==> src/rtl/score_controller.sv <==
// score_controller
//   Game-level score sequencer feeding the seven-segment display driver.
//   Counts hit rising edges during play with saturation at MAX_VAL, latches
//   the high score on game over, and drives a blink request for the score
//   digits while the game is over.
//
//   state | meaning
//   ------+--------------------------------------------------------------
//   IDLE  | after reset, waiting for start; hit/game_over ignored
//   PLAY  | game running, hits add HIT_POINTS up to MAX_VAL
//   OVER  | final score shown blinking, waiting for start of next game
//
// Ports:
//   clk         system clock
//   rst         asynchronous active-high reset
//   start       begins a new game when sampled high in IDLE or OVER
//   hit         level from game logic, each rising edge is one hit
//   game_over   ends the game when sampled high in PLAY
//   score       current score, 0..MAX_VAL
//   max_score   highest final score since reset
//   playing     high while in PLAY
//   score_blank blink blanking request for the score digits
//   new_record  high in OVER when the last game set a new max_score
module score_controller #(
   parameter int HIT_POINTS = 1,
   parameter int MAX_VAL    = 99,
   parameter int BLINK_BITS = 24
) (
   input  logic       clk,
   input  logic       rst,
   input  logic       start,
   input  logic       hit,
   input  logic       game_over,
   output logic [6:0] score,
   output logic [6:0] max_score,
   output logic       playing,
   output logic       score_blank,
   output logic       new_record
);

   typedef enum logic [1:0] {
      S_IDLE = 2'd0,
      S_PLAY = 2'd1,
      S_OVER = 2'd2
   } state_t;

   localparam logic [7:0] HIT8 = 8'(HIT_POINTS);
   localparam logic [6:0] MAX7 = 7'(MAX_VAL);

   state_t                state;
   logic                  hit_q;
   logic [BLINK_BITS-1:0] blink_cnt;

   logic                  hit_rise;
   logic [7:0]            sum;
   logic [6:0]            hit_score;
   logic [6:0]            final_score;

   // Sum is formed in 8 bits so 99 + HIT_POINTS cannot wrap before clamping.
   always_comb begin
      hit_rise    = hit & ~hit_q;
      sum         = {1'b0, score} + HIT8;
      hit_score   = (sum > {1'b0, MAX7}) ? MAX7 : sum[6:0];
      final_score = hit_rise ? hit_score : score;
   end

   // Counter is held at zero outside OVER, so its MSB is the blink request
   // directly and is guaranteed low whenever the game is not over.
   assign score_blank = blink_cnt[BLINK_BITS-1];

   always_ff @(posedge clk or posedge rst) begin
      if (rst) begin
         state      <= S_IDLE;
         score      <= '0;
         max_score  <= '0;
         playing    <= 1'b0;
         new_record <= 1'b0;
         blink_cnt  <= '0;
         // A hit held high through reset must not count as an edge.
         hit_q      <= 1'b1;
      end else begin
         hit_q <= hit;
         case (state)
            S_IDLE: begin
               if (start) begin
                  state      <= S_PLAY;
                  score      <= '0;
                  new_record <= 1'b0;
                  playing    <= 1'b1;
               end
            end
            S_PLAY: begin
               score <= final_score;
               if (game_over) begin
                  state   <= S_OVER;
                  playing <= 1'b0;
                  if (final_score > max_score) begin
                     max_score  <= final_score;
                     new_record <= 1'b1;
                  end else begin
                     new_record <= 1'b0;
                  end
               end
            end
            S_OVER: begin
               if (start) begin
                  state      <= S_PLAY;
                  score      <= '0;
                  new_record <= 1'b0;
                  playing    <= 1'b1;
                  blink_cnt  <= '0;
               end else begin
                  blink_cnt <= blink_cnt + 1'b1;
               end
            end
            default: begin
               state     <= S_IDLE;
               playing   <= 1'b0;
               blink_cnt <= '0;
            end
         endcase
      end
   end

endmodule

==> config.mk <==
export PLATFORM = asap7
export DESIGN_NAME = score_controller
export DESIGN_NICKNAME = d
export VERILOG_FILES = /design/src/rtl/score_controller.sv
export SDC_FILE = /design/constraint.sdc
export NUM_CORES = 1
export LEC_CHECK = 0
export ABC_AREA = 1
export BUFFER_PORTS_ARGS = -buffer_cell BUFx2_ASAP7_75t_R
export CORE_ASPECT_RATIO = 0.5
export CORE_UTILIZATION = 30
export CORNER = BC
export DETAILED_ROUTE_END_ITERATION = 8
export PLACE_DENSITY = 0.48
export REMOVE_ABC_BUFFERS = 1
export SLEW_MARGIN = 20
export SYNTH_ARGS = -nofsm -noshare
export SYNTH_HDL_FRONTEND = slang
export SYNTH_SLANG_ARGS = --single-unit
==> constraint.sdc <==
# times in ps, capacitances in fF
create_clock -name clk -period 770 [get_ports clk]
set_input_delay 38.5 -clock clk [delete_from_list [all_inputs] [get_ports clk]]
set_output_delay 38.5 -clock clk [all_outputs]
set_load 2 [all_outputs]
==> metrics list, run 1 <==
- In this run the static leakage power is around 23 nW.
- Vias per Instance: 6.40
* Final hold violation count: 0
- GRT Util Overall: under 10%
* Number of distinct library cells after synthesis: 29
- Utilization of the core after routing: between 30% and 40%
- The first detailed-routing pass ran for 4 iterations.
- Between clock sinks in the finished design, the worst skew comes to 2.46 ps.
- In this design, the largest share of critical-path delay is due to buffers and inverters.
- Clock-pin slew was measured on the worst setup and hold paths at between 15 and 20 ps.
* Horizontal die dimension: 18.7 µm
- Number of port buffers: 21
* Sinks on the clock net: 42
- Area occupied by registers: approximately 16 µm²
* Final Cycle Share: a little over two fifths
- Post-detailed-route DRC marker count: 0
* Clock Path Buffers: 2
- The routed layout has between 2000 and 3000 vias.
- In this run the power density over the cells is 5710 nW/µm².
* Data arrival time of the critical path: between 300 and 400 ps
* Worst-Skew Late Latency: approximately 43 ps
* Global-route congestion overflow total: 0
- Total number of nets in the final design: between 300 and 400
- Maximum Capacitance Violations: 0
* Final setup violation count: 0
- 0 antenna diodes ended up in the layout.
- Summing every instance area after synthesis gives between 40 and 50 µm².
- Total of warnings raised by yosys: 1
- TritonCTS Buffers: 5
* Number of instances in the synthesized netlist: about 320
- Total negative slack for setup checks: 0 ps
* Std-Cell Rows: 30
- The multi-input combinational cells in the finished layout cover a total of about 22 µm².
- VDD sags by at most ~2.4 mV.
- Kind of critical path: flop to flop
- After clock tree synthesis, the repair step resized 0 gates.
- The clock tree synthesis step divided the H-tree into 2 levels.
- Fin. max-slew vios: 0
- Cells with a size suffix above 1 make up approximately 17% of the layout.
- The library cell used most frequently in the layout, excluding fill and tap cells, is INVx1.
* Worst path max stage delay: 89 ps
- The first routing iteration left 35 violations.
- Outcome: finished, final reports clean
* Actual slew at the worst max-slew pin: approximately 120 ps
- The average instance in the mapped netlist occupies approximately 0.13 µm².
- Cell type with the highest aggregate area in the netlist: DFFASRHQNx1
* Starting density of the core: just over 30%
- Largest cells by area after synthesis: DFFASRHQNx1, NAND2x1, INVx1
- Summed over all layers, the routed wires come to 756 µm.
- The share of synthesized area in the top cell type comes to a little under two fifths.
- Post-synthesis to final-layout area growth: 13.5%
* Most frequent cells in the layout: INVx1, DFFASRHQNx1, TIEHIx1
* I/O pins: 22
- The cell sitting at the root of the clock tree is a BUFx4.
- The worst setup path is launched from a flop.
* Global-route wire length before repair: around 1300 µm
* Cell-by-cell listing of the critical path: INVx1 > AND3x1 > INVx1 > AO21x1 > AO21x1 > OAI21x1
* WP data required: between 700 and 800 ps
- Number of global-route vias before repair: around 2700
- Unrepaired setup endpoints after global routing: false
- Based on the critical path, the design can be clocked at up to just over 3 GHz.
- Count of buffers added by post-CTS timing repair for setup: 0
- In this run the tightest slew margin relative to its limit is 62.6%.
- Worst-path maximum fanout: 25
- Detailed placement finished with a half-perimeter wire length of roughly 580 µm.
- Capturing element type of the critical path: flop
- Clock tree from TritonCTS: built
- After synthesis, flip-flops and latches occupy between 30% and 40% of the total area.
- The core region is ~130 µm².
- Fillcell total: 687
- Remaining antenna violation count after routing: 0
- Standard cell with the maximum stage delay on the critical path: DFFASRHQNx1
- Die outline area: between 150 and 200 µm²
- Number of register bits inferred by synthesis: 42
- The worst hold path belongs to the class primary input to flop.
- Die outline height: 10.4 µm
* CP bufs+invs: 2
- The worst path in the final design needs a cycle of roughly 330 ps, including I/O delays and setup.
* Largest net degree at the start of global routing: 43
- Routability Congestion: between 0.5 and 0.6
- Per-cell routed wire length: about 1.7 µm
==> path summary, 6_finish.rpt <==
path / start / to / slack, ps / depth (start not counted)
worst max-delay path: state[1] / blink_cnt[18] / 438 / 6
worst min-delay path: hit / hit_q / 7 / 2
worst max register to register: state[1] / blink_cnt[18] / 438 / 6
worst min register to register: blink_cnt[16] / blink_cnt[16] / 41 / 1
max in group asynchronous: rst / hit_q / 693 / 3
min in group asynchronous: rst / blink_cnt[3] / 21 / 3
==> layout make-up <==
type / instances / area share [%]
multi-input combinational: 203 / 46.4
tap: 60 / 3.68
sequential: 42 / 33.5
inverter: 70 / 6.82
timing repair buffer: 23 / 3.56
tie: 42 / 3.87
clock buffer: 7 / 1.93
clock inverter: 1 / 0.184
==> Yosys cell counts, drive strengths merged <==
cell       number
OA21            1
AO32           22
AO22            2
AND3            9
NOR3            1
AOI21          16
AOI22           1
NAND2          41
BUF             7
TIEHI           1
NOR2           34
NAND3          11
AND2           11
AO21           18
OAI22           3
INV            70
AOI211          1
XOR2            9
DFFASRHQN      42
OAI21          23
==> metrics by stage <==
step           hold WS, ps  power, mW  setup WS [ps]  instances  cell area [µm²]
3_3_place_gp          41.7      0.212            453        439             46.4
6_report              6.59      0.271            438        448             47.5
2_1_floorplan         28.5      0.192            489        357             43.0
5_1_grt               4.80      0.283            423        448             47.5
4_1_cts               5.25      0.274            442        448             47.5
3_5_place_dp          41.1      0.214            444        439             46.4
==> flip-flops by register name, summed over array words and instances (netlist names) <==
register    flops
hit_q           1
max_score       7
blink_cnt      24
state           1
new_record      1
playing         1
score           7
==> what timing repair did <==
item	4_1_cts	5_1_grt
endpoints found under the hold margin	1	0
endpoints found under the setup margin	0	0
hold buffers	1	0
==> cells by family (layout without fill, tap and decap cells) <==
kind of cell              after synthesis  count (layout)  share of synthesized area [%]
DFF                                    42              42                           38.0
and+or+nand+nor                       107             107                           25.7
buffers and inverters                  77             101                           9.16
other                                   1              42                          0.105
xor gates and xnor gates                9               9                           3.48
AOI/OAI and AO/OA                      87              87                           23.4
==> routing by layer <==
metal	wire [µm]	GRT usage, %	vias up
M5	20	1.51	0
M4	42	1.36	26
M2	307	11.7	1612
M7	0	0	-
M6	0	0	0
M3	386	10.4	97
M1	-	-	1132
==> where the power goes <==
group	switching [mW]	internal, mW	total (mW)
combinational	0.0855	0.0460	0.132
clock	0.0289	0.0310	0.0599
sequential	0.0143	0.0654	0.0797
total	0.129	0.142	0.271
Note: power is estimated with default switching activity, not from simulation.
==> run 2: changes to the inputs <==
==> constraint.sdc (replaced) <==
# times in ps, capacitances in fF
create_clock -name clk -period 310 [get_ports clk]
set_input_delay 15.5 -clock clk [delete_from_list [all_inputs] [get_ports clk]]
set_output_delay 15.5 -clock clk [all_outputs]
set_load 2 [all_outputs]
==> run 2 against run 1 <==
- global-route usage is 0.11 points higher
- maximum frequency is 12% higher
- sequential share of layout area is 0.68 points lower
- first-iteration DRC count is 89% higher
- cell area is 2.1% higher
- total power grew to 2.6 times the previous value
- via count is 1.6% higher
- wire length is 6.5% higher
- clock skew is 0.81 ps higher
- clock-buffer cell count stayed put
- critical endpoint unchanged
- largest cell class unchanged
==> metrics list, run 2 (same netlist as run 1, synthesis figures left out) <==
- The flow ran to the end, and the final reports show no timing, DRC or antenna violations.
* Remaining antenna violation count after routing: 0
* Worst setup skew after layout: 3.27 ps
* Largest net degree at the start of global routing: 25
* Leading cell type in the layout, fill and taps excluded: INVx1
- Die outline area: between 150 and 200 µm²
* Area occupied by registers: between 15 and 20 µm²
- After detailed routing, the number of vias per cell comes to 6.34.
- The congestion estimate from routability-driven global placement came to approximately 0.56.
- Total negative slack for setup checks: 0 ps
- Min cycle time layout: 297 ps
- Horizontal die dimension: roughly 19 µm
- The final layout contains routed wiring with a total length of just over 800 µm.
* Final Instance Area: a little under 50 µm²
* Kind of critical path: flop to flop
* End of the worst register-to-register path: blink_cnt[18]
- Clock Path Buffers: 2
- Hold is met by ~3 ps.
- WP data required: between 300 and 400 ps
- Prior to clock tree synthesis, the placed netlist has a worst setup slack of approximately 14 ps.
- Final setup violation count: 0
- I/O pins: 22
* Switching power share of the total: 47.3%
- Deepest level of the CTS H-tree: 2
- R2R cell count: 14
- VDD sags by at most around 7.4 mV.
* Pint: around 0.37 mW
- The worst setup path is captured at a flop.
- In this run the worst setup path terminates at blink_cnt[18].
- Post-detailed-route DRC marker count: 0
- Vias: ~2900
- Slew headroom: 53.7%
- The post-route netlist has 19.3% of its cells at a drive strength greater than 1.
- The number of max-slew violations in the final report is 0.
- DR pass1 iterations: 3
- After layout, the worst setup slack is 13.4 ps.
- The register with the most flip-flops in the layout has 24 of them.
* Most frequent cells in the layout: INVx1, DFFASRHQNx1, TIEHIx1
- Per-cell routed wire length: ~1.8 µm
* Clock power share: a little over a fifth
- For this design the ratio of total power to cell area is about 14000 nW/µm².
- Critical R2R Launch: blink_cnt[1]
- Placed cell area: approximately 47 µm²
- The first global-routing pass estimated about 1300 µm of wire.
- The tool flagged a number of max-cap violations equal to 0.
- Logic pwr share: between 50% and 60%
- The floorplan step defined a core boundary enclosing ~130 µm².
- Clock tree synthesis selected as its root buffer the cell BUFx4.
- From synthesis to final layout, the design area changed by 15.8%.
* Final Cycle Share: between 90% and 100%
- Starting density of the core: 31.1%
- After clock tree synthesis, the clock-pin slew on the worst setup and hold paths is 21 ps.
- Number of global-route vias before repair: roughly 2700
* Number of port buffers: 21
* Unrepaired setup endpoints after global routing: false
- The repair_antennas step left the layout with diodes totalling 0.
- Global routing used between 5 and 6% of the available tracks.
- Type of the most critical hold path: primary input to asynchronous set/reset pin
- In this run, post-CTS repair resized a total of 0 instances.
* Actual slew at the worst max-slew pin: 148 ps
- Sequential cell fraction of total power: 27.1%
* Power spent charging and discharging nets: ~0.33 mW
* Leakage power summed over all cells: roughly 24 nW
- Summed over all nets, the half-perimeter wirelength after detailed placement is between 600 and 700 µm.
* Worst-Skew Late Latency: between 40 and 50 ps
* Clock tree from TritonCTS: built
* Final hold violation count: 0
* Flop-to-flop setup slack: 13 ps
- Crit path launch: blink_cnt[1]
* DRT iter0 DRCs: 66
* Data arrival time of the critical path: roughly 330 ps
* Sinks on the clock net: 42
* Die outline height: 10.4 µm
- Std-Cell Rows: 30
- Of all nets on the critical path, the largest fanout is 7.
- Setup crit start kind: flop
- Top register by number of flip-flops: blink_cnt
- Static timing analysis puts the maximum clock frequency at ~3.4 GHz.
- Global-route congestion overflow total: 0
- The filler cells instantiated in the layout total 663.
* Area of the multi-input gates: 22.0 µm²
* TritonCTS Buffers: 5
- Total number of nets in the final design: 403
* Registers with the most flip-flops: blink_cnt x24, max_score x7, score x7
==> run 2: cell count changes in the layout (fill, tap and decap cells not counted) <==
| cell | before | now |
|---|---|---|
| BUFx2 | 22 | 25 |
| BUFx6f | 0 | 1 |
| BUFx3 | 1 | 8 |
==> run 2: area by class of cell <==
cell class,count,area share [%]
clock inverter,1,0.181
sequential,42,32.9
tap,60,3.61
tie,42,3.79
clock buffer,7,1.90
inverter,70,6.68
multi-input combinational,203,45.5
timing repair buffer,34,5.51
==> run 2: how the worst min path moves through the flow <==
stage,endpoint,slack [ps],depth (start not counted)
floorplan,hit_q,6,0
finish,blink_cnt[13],3,2
detailed placement,hit_q,19,1
global route,state[1],2,2
CTS,state[1],3,2
global placement,hit_q,19,1
==> run 2: metal layers <==
layer | global-route usage [%] | vias up | wire, µm
M6 | 0 | 0 | 0
M7 | 0 | - | 0
M4 | 1.49 | 20 | 44
M2 | 12.1 | 1625 | 344
M1 | - | 1156 | -
M5 | 1.51 | 0 | 19
M3 | 10.5 | 111 | 397
==> run 2: what timing repair did <==
action,CTS,global route
setup buffers,0,4
setup endpoints to repair,0,8
hold endpoints to repair,2,0
hold buffers,4,0
==> run 2: per-stage QoR <==
stage | utilization, % | total power [mW] | instances
floorplan | - | 0.478 | 357
global placement | 34.8 | 0.537 | 443
detailed placement | 34.8 | 0.541 | 443
CTS | 35.7 | 0.693 | 455
global route | 36.0 | 0.724 | 459
finish | 36.0 | 0.693 | 459
==> run 2: power groups by stage <==
stage	sequential [mW]	clock, mW	combinational (mW)
after floorplan	0.198	0	0.280
after global placement	0.194	0	0.342
after detailed placement	0.195	0	0.347
after CTS	0.190	0.154	0.349
after global routing	0.190	0.160	0.374
final	0.188	0.151	0.354
==> run 2: critical path, cell delays in order (launching register included) <==
cell and delay (ps):
DFFASRHQNx1 52, NOR2x1 15, NAND2x1 17, NOR2x1 16, AND3x1 20, AND3x1 16, NAND2x1 15, NOR2x1 14
NAND2x1 20, NOR2x2 18, NAND2x1 21, INVx2 14, AO21x1 18, AO21x1 18, OAI21x1 6
==> run 3: changes to the inputs <==
--- a/config.mk
+++ b/config.mk
@@ -5,13 +5,11 @@
 export SDC_FILE = /design/constraint.sdc
 export NUM_CORES = 1
 export LEC_CHECK = 0
-export ABC_AREA = 1
 export BUFFER_PORTS_ARGS = -buffer_cell BUFx2_ASAP7_75t_R
 export CORE_ASPECT_RATIO = 0.5
 export CORE_UTILIZATION = 30
 export CORNER = BC
 export DETAILED_ROUTE_END_ITERATION = 8
-export PLACE_DENSITY = 0.48
 export REMOVE_ABC_BUFFERS = 1
 export SLEW_MARGIN = 20
 export SYNTH_ARGS = -nofsm -noshare
==> run 3 against run 2 <==
- hold slack gained 6.5 ps
- cell area shrank 7.3%
- clock skew shrank 0.50 ps
- sequential power shrank 16%
- synthesized area shrank 9.2%
- final cell count shrank 9.2%
- critical endpoint is now max_score[0]
- global-route usage shrank 0.13 points
- critical path depth shrank 4
- wire length shrank 10%
- clock power shrank 15%
==> metrics list, run 3 <==
- DR pass1 iterations: 3
* CP bufs+invs: 1
- Measured along the y axis, the die boundary spans between 9 and 10 µm.
- Leakage power summed over all cells: ~25 nW
- Actual slew at the worst max-slew pin: between 150 and 200 ps
- Post-detailed-route DRC marker count: 0
- Clock root buffer: BUFx4
- Global-route congestion overflow total: 0
- After detailed routing, the average wire length per cell comes to about 1.7 µm.
- After technology mapping, the gate count stands at between 200 and 300.
- The final hold violation count was 0.
- GRT Util Overall: a little over 5%
* Placed cell area: about 44 µm²
* Final setup violation count: 0
- Setup repair after global routing left no endpoint under its margin.
* Maximum operating frequency: approximately 3.4 GHz
- Of all cell types, the one taking the most synthesized area is DFFASRHQNx1.
* Area share of and/or/nand/nor cells after synthesis: between 20% and 30%
* Kind of critical path: flop to flop
- 22 I/O pins were placed.
- The number of max-slew violations in the final report came to 0.
- The largest registers in the layout are blink_cnt x24, max_score x7, score x7.
- Summing all multi-input logic gate instances after layout gives around 19 µm².
- The HPWL after detailed placement is roughly 520 µm.
- Detailed-routed wire length on M3: 350 µm
* DRT iter0 DRCs: 47
- Most frequent cells in the layout: DFFASRHQNx1, TIEHIx1, INVx1
- TritonCTS built the clock tree.
* Async SR Flop Fraction: between 90% and 100%
- The detailed router put a total of 309 µm of wire on M2.
- Largest net degree at the start of global routing: 26
- Counting the fill cells in the layout gives ~650.
* Count of cells resized by post-cts repair: 0
- Outcome: finished, final reports clean
- Summing the areas of all compound-gate instances in the mapped netlist gives roughly 30% of the synthesized area.
- Die outline area: about 180 µm²
- For this run, the register share of the synthesized area comes to about two fifths.
- TritonCTS Buffers: 5
- Synthesized area divided by synthesized cell count: between 0.1 and 0.15 µm²
* Post-synthesis to final-layout area growth: 18.3%
* Vias: approximately 2900
- Number of register bits inferred by synthesis: 42
* Worst setup skew after layout: ~2.8 ps
- Wire segments on M4 add up to approximately 42 µm in the final route.
- In the post-route analysis, the smallest setup slack over all paths is 19.4 ps.
- The post-route netlist has a little under a third of its cells at a drive strength greater than 1.
- Final Instance Area: 45.0 µm²
* Total number of nets in the final design: approximately 360
- Placement Setup Slack: 22.0 ps
* Worst-path maximum fanout: 10
* Antenna diode count: 0
* Starting density of the core: a little under a third
- Vias per Instance: between 6 and 7
* Total of warnings raised by yosys: 1
- Setup total negative slack on the finished layout was measured at 0 ps.
* Capturing element type of the critical path: flop
- The kind of cell with the highest combined delay along the critical path is simple AND/OR/NAND/NOR gates.
- Clock transition at the register clock pins on the worst setup and hold paths after CTS: approximately 19 ps
- Once detail routing completed, the nets flagged for antenna violations numbered 0.
- Hold slack: approximately 9.5 ps
- The first global-routing pass estimated 1200 µm of wire.
* Sinks on the clock net: 42
- For this design, the slowest cell found on the critical path is DFFASRHQNx1.
* Number of distinct library cells after synthesis: 35
* Total Wirelength: between 700 and 800 µm
- For this run, the slowest stage of the critical path takes ~47 ps.
- Std-Cell Rows: 29
- Maximum VDD drop: ~2.3 mV
- Slew headroom: 49.6%
* Largest cells by area after synthesis: DFFASRHQNx1, AO21x1, OAI21x1
- After synthesis, the largest family of logic cells by area is compound AO/OA/AOI/OAI gates.
- Worst-Skew Late Latency: between 40 and 50 ps
* Share of the synthesized netlist area taken by xor and xnor gates: under 10%
- The most used flip-flop cell after synthesis is DFFASRHQNx1.
* Number of flip-flops in the largest register: 24
* Cell-by-cell listing of the critical path: OR4x1 > OR3x2 > AND5x1 > OR3x1 > AO21x1 > AND2x2 > AO221x1 > BUFx3 > NAND2x1 > OA21x2
- Summing the areas of all fa, ha and maj instances in the mapped netlist gives 0% of the synthesized area.
- Post-Synthesis Cell Area: around 38 µm²
- The core region is about 120 µm².
* Most frequent cells after synthesis: DFFASRHQNx1, INVx1, AO21x1
- Area occupied by registers: 15.9 µm²
- By instance count, the leading cell after synthesis is DFFASRHQNx1.
- Top register by number of flip-flops: blink_cnt
* Clock Path Buffers: 2
- Type of the most critical hold path: primary input to flop
* Maximum Capacitance Violations: 0
* Power per unit of standard cell area: 10200 nW/µm²
- Min cycle time layout: between 200 and 300 ps
* Deepest level of the CTS H-tree: 2
* Number of standard cells in the layout, taps in and fillers out: approximately 420
- Flop-to-flop setup slack: 19 ps
- Data arrival time of the critical path: roughly 320 ps
- Routability Congestion: 0.519
- Total placed cells including tap cells: around 400
- Number of port buffers: 21
- The number of global-route vias before repair was 2557.
- In this run the biggest area consumer among cell types represents about two fifths of the synthesized area.
- STA puts the critical path data required time at approximately 340 ps.
- Final Cycle Share: a little over nine tenths
- Setup crit start kind: flop
* Horizontal die dimension: ~18 µm
==> run 3: changes by cell type after synthesis, moves of 13 or more <==
cell | previous run | this run
INVx1 | 63 | 32
NOR2x1 | 29 | 6
NAND2x1 | 39 | 18
OA21x2 | 1 | 20
AO32x1 | 22 | 4
AO21x1 | 18 | 31
==> run 3: area by class of cell <==
cell class,count,share of cell area (%)
Inverter,32,3.11
Clock inverter,2,0.324
Tap cell,58,3.76
Clock buffer,6,1.52
Timing Repair Buffer,49,8.60
Multi-Input combinational cell,186,43.2
Sequential cell,42,35.4
Tie cell,42,4.09
==> run 3: worst paths after layout <==
kind,from,endpoint,cells past startpoint
max,score[3],max_score[0],10
min in group asynchronous,rst,blink_cnt[0],2
max in group asynchronous,rst,score[6],3
min,start,new_record,4
max reg2reg,score[3],max_score[0],10
min reg2reg,blink_cnt[21],blink_cnt[21],1
==> run 3: worst min-delay path: stages <==
cell and delay [ps]:
BUFx2 10, BUFx2 14, AO221x1 20, NAND2x1 5
==> run 3: layer usage <==
metal	GRT usage [%]	share of wire, %	up-vias
M7	0	0	-
M4	1.38	5.8	20
M1	-	-	1096
M5	1.77	2.9	0
M6	0	0	0
M2	11.8	43	1626
M3	10.0	48	113
==> run 3: stage by stage <==
step	utilization [%]	total power, mW
2_1_floorplan	-	0.290
3_3_place_gp	35.0	0.330
3_5_place_dp	35.0	0.330
4_1_cts	36.2	0.461
5_1_grt	36.2	0.474
6_report	36.2	0.457
==> run 3: power by group <==
group / internal (mW) / switching [mW] / total (mW) / leakage, nW
Combinational: 0.0726 / 0.0987 / 0.171 / 19.8
Clock: 0.0567 / 0.0718 / 0.128 / 0.631
Sequential: 0.148 / 0.0100 / 0.158 / 4.44
Total: 0.277 / 0.180 / 0.457 / 24.9
==> run 3: what timing repair did <==
action / CTS / global route
hold buffers: 8 / 0
setup buffers: 0 / 0
hold endpoints to repair: 4 / 0
==> run 3: cells by family (layout without fill, tap and decap cells) <==
group	count (synthesis)	after routing
and+or+nand+nor	82	82
DFF	42	42
other	1	42
buffers and inverters	47	89
xor gates and xnor gates	3	3
AOI/OAI and AO/OA	101	101
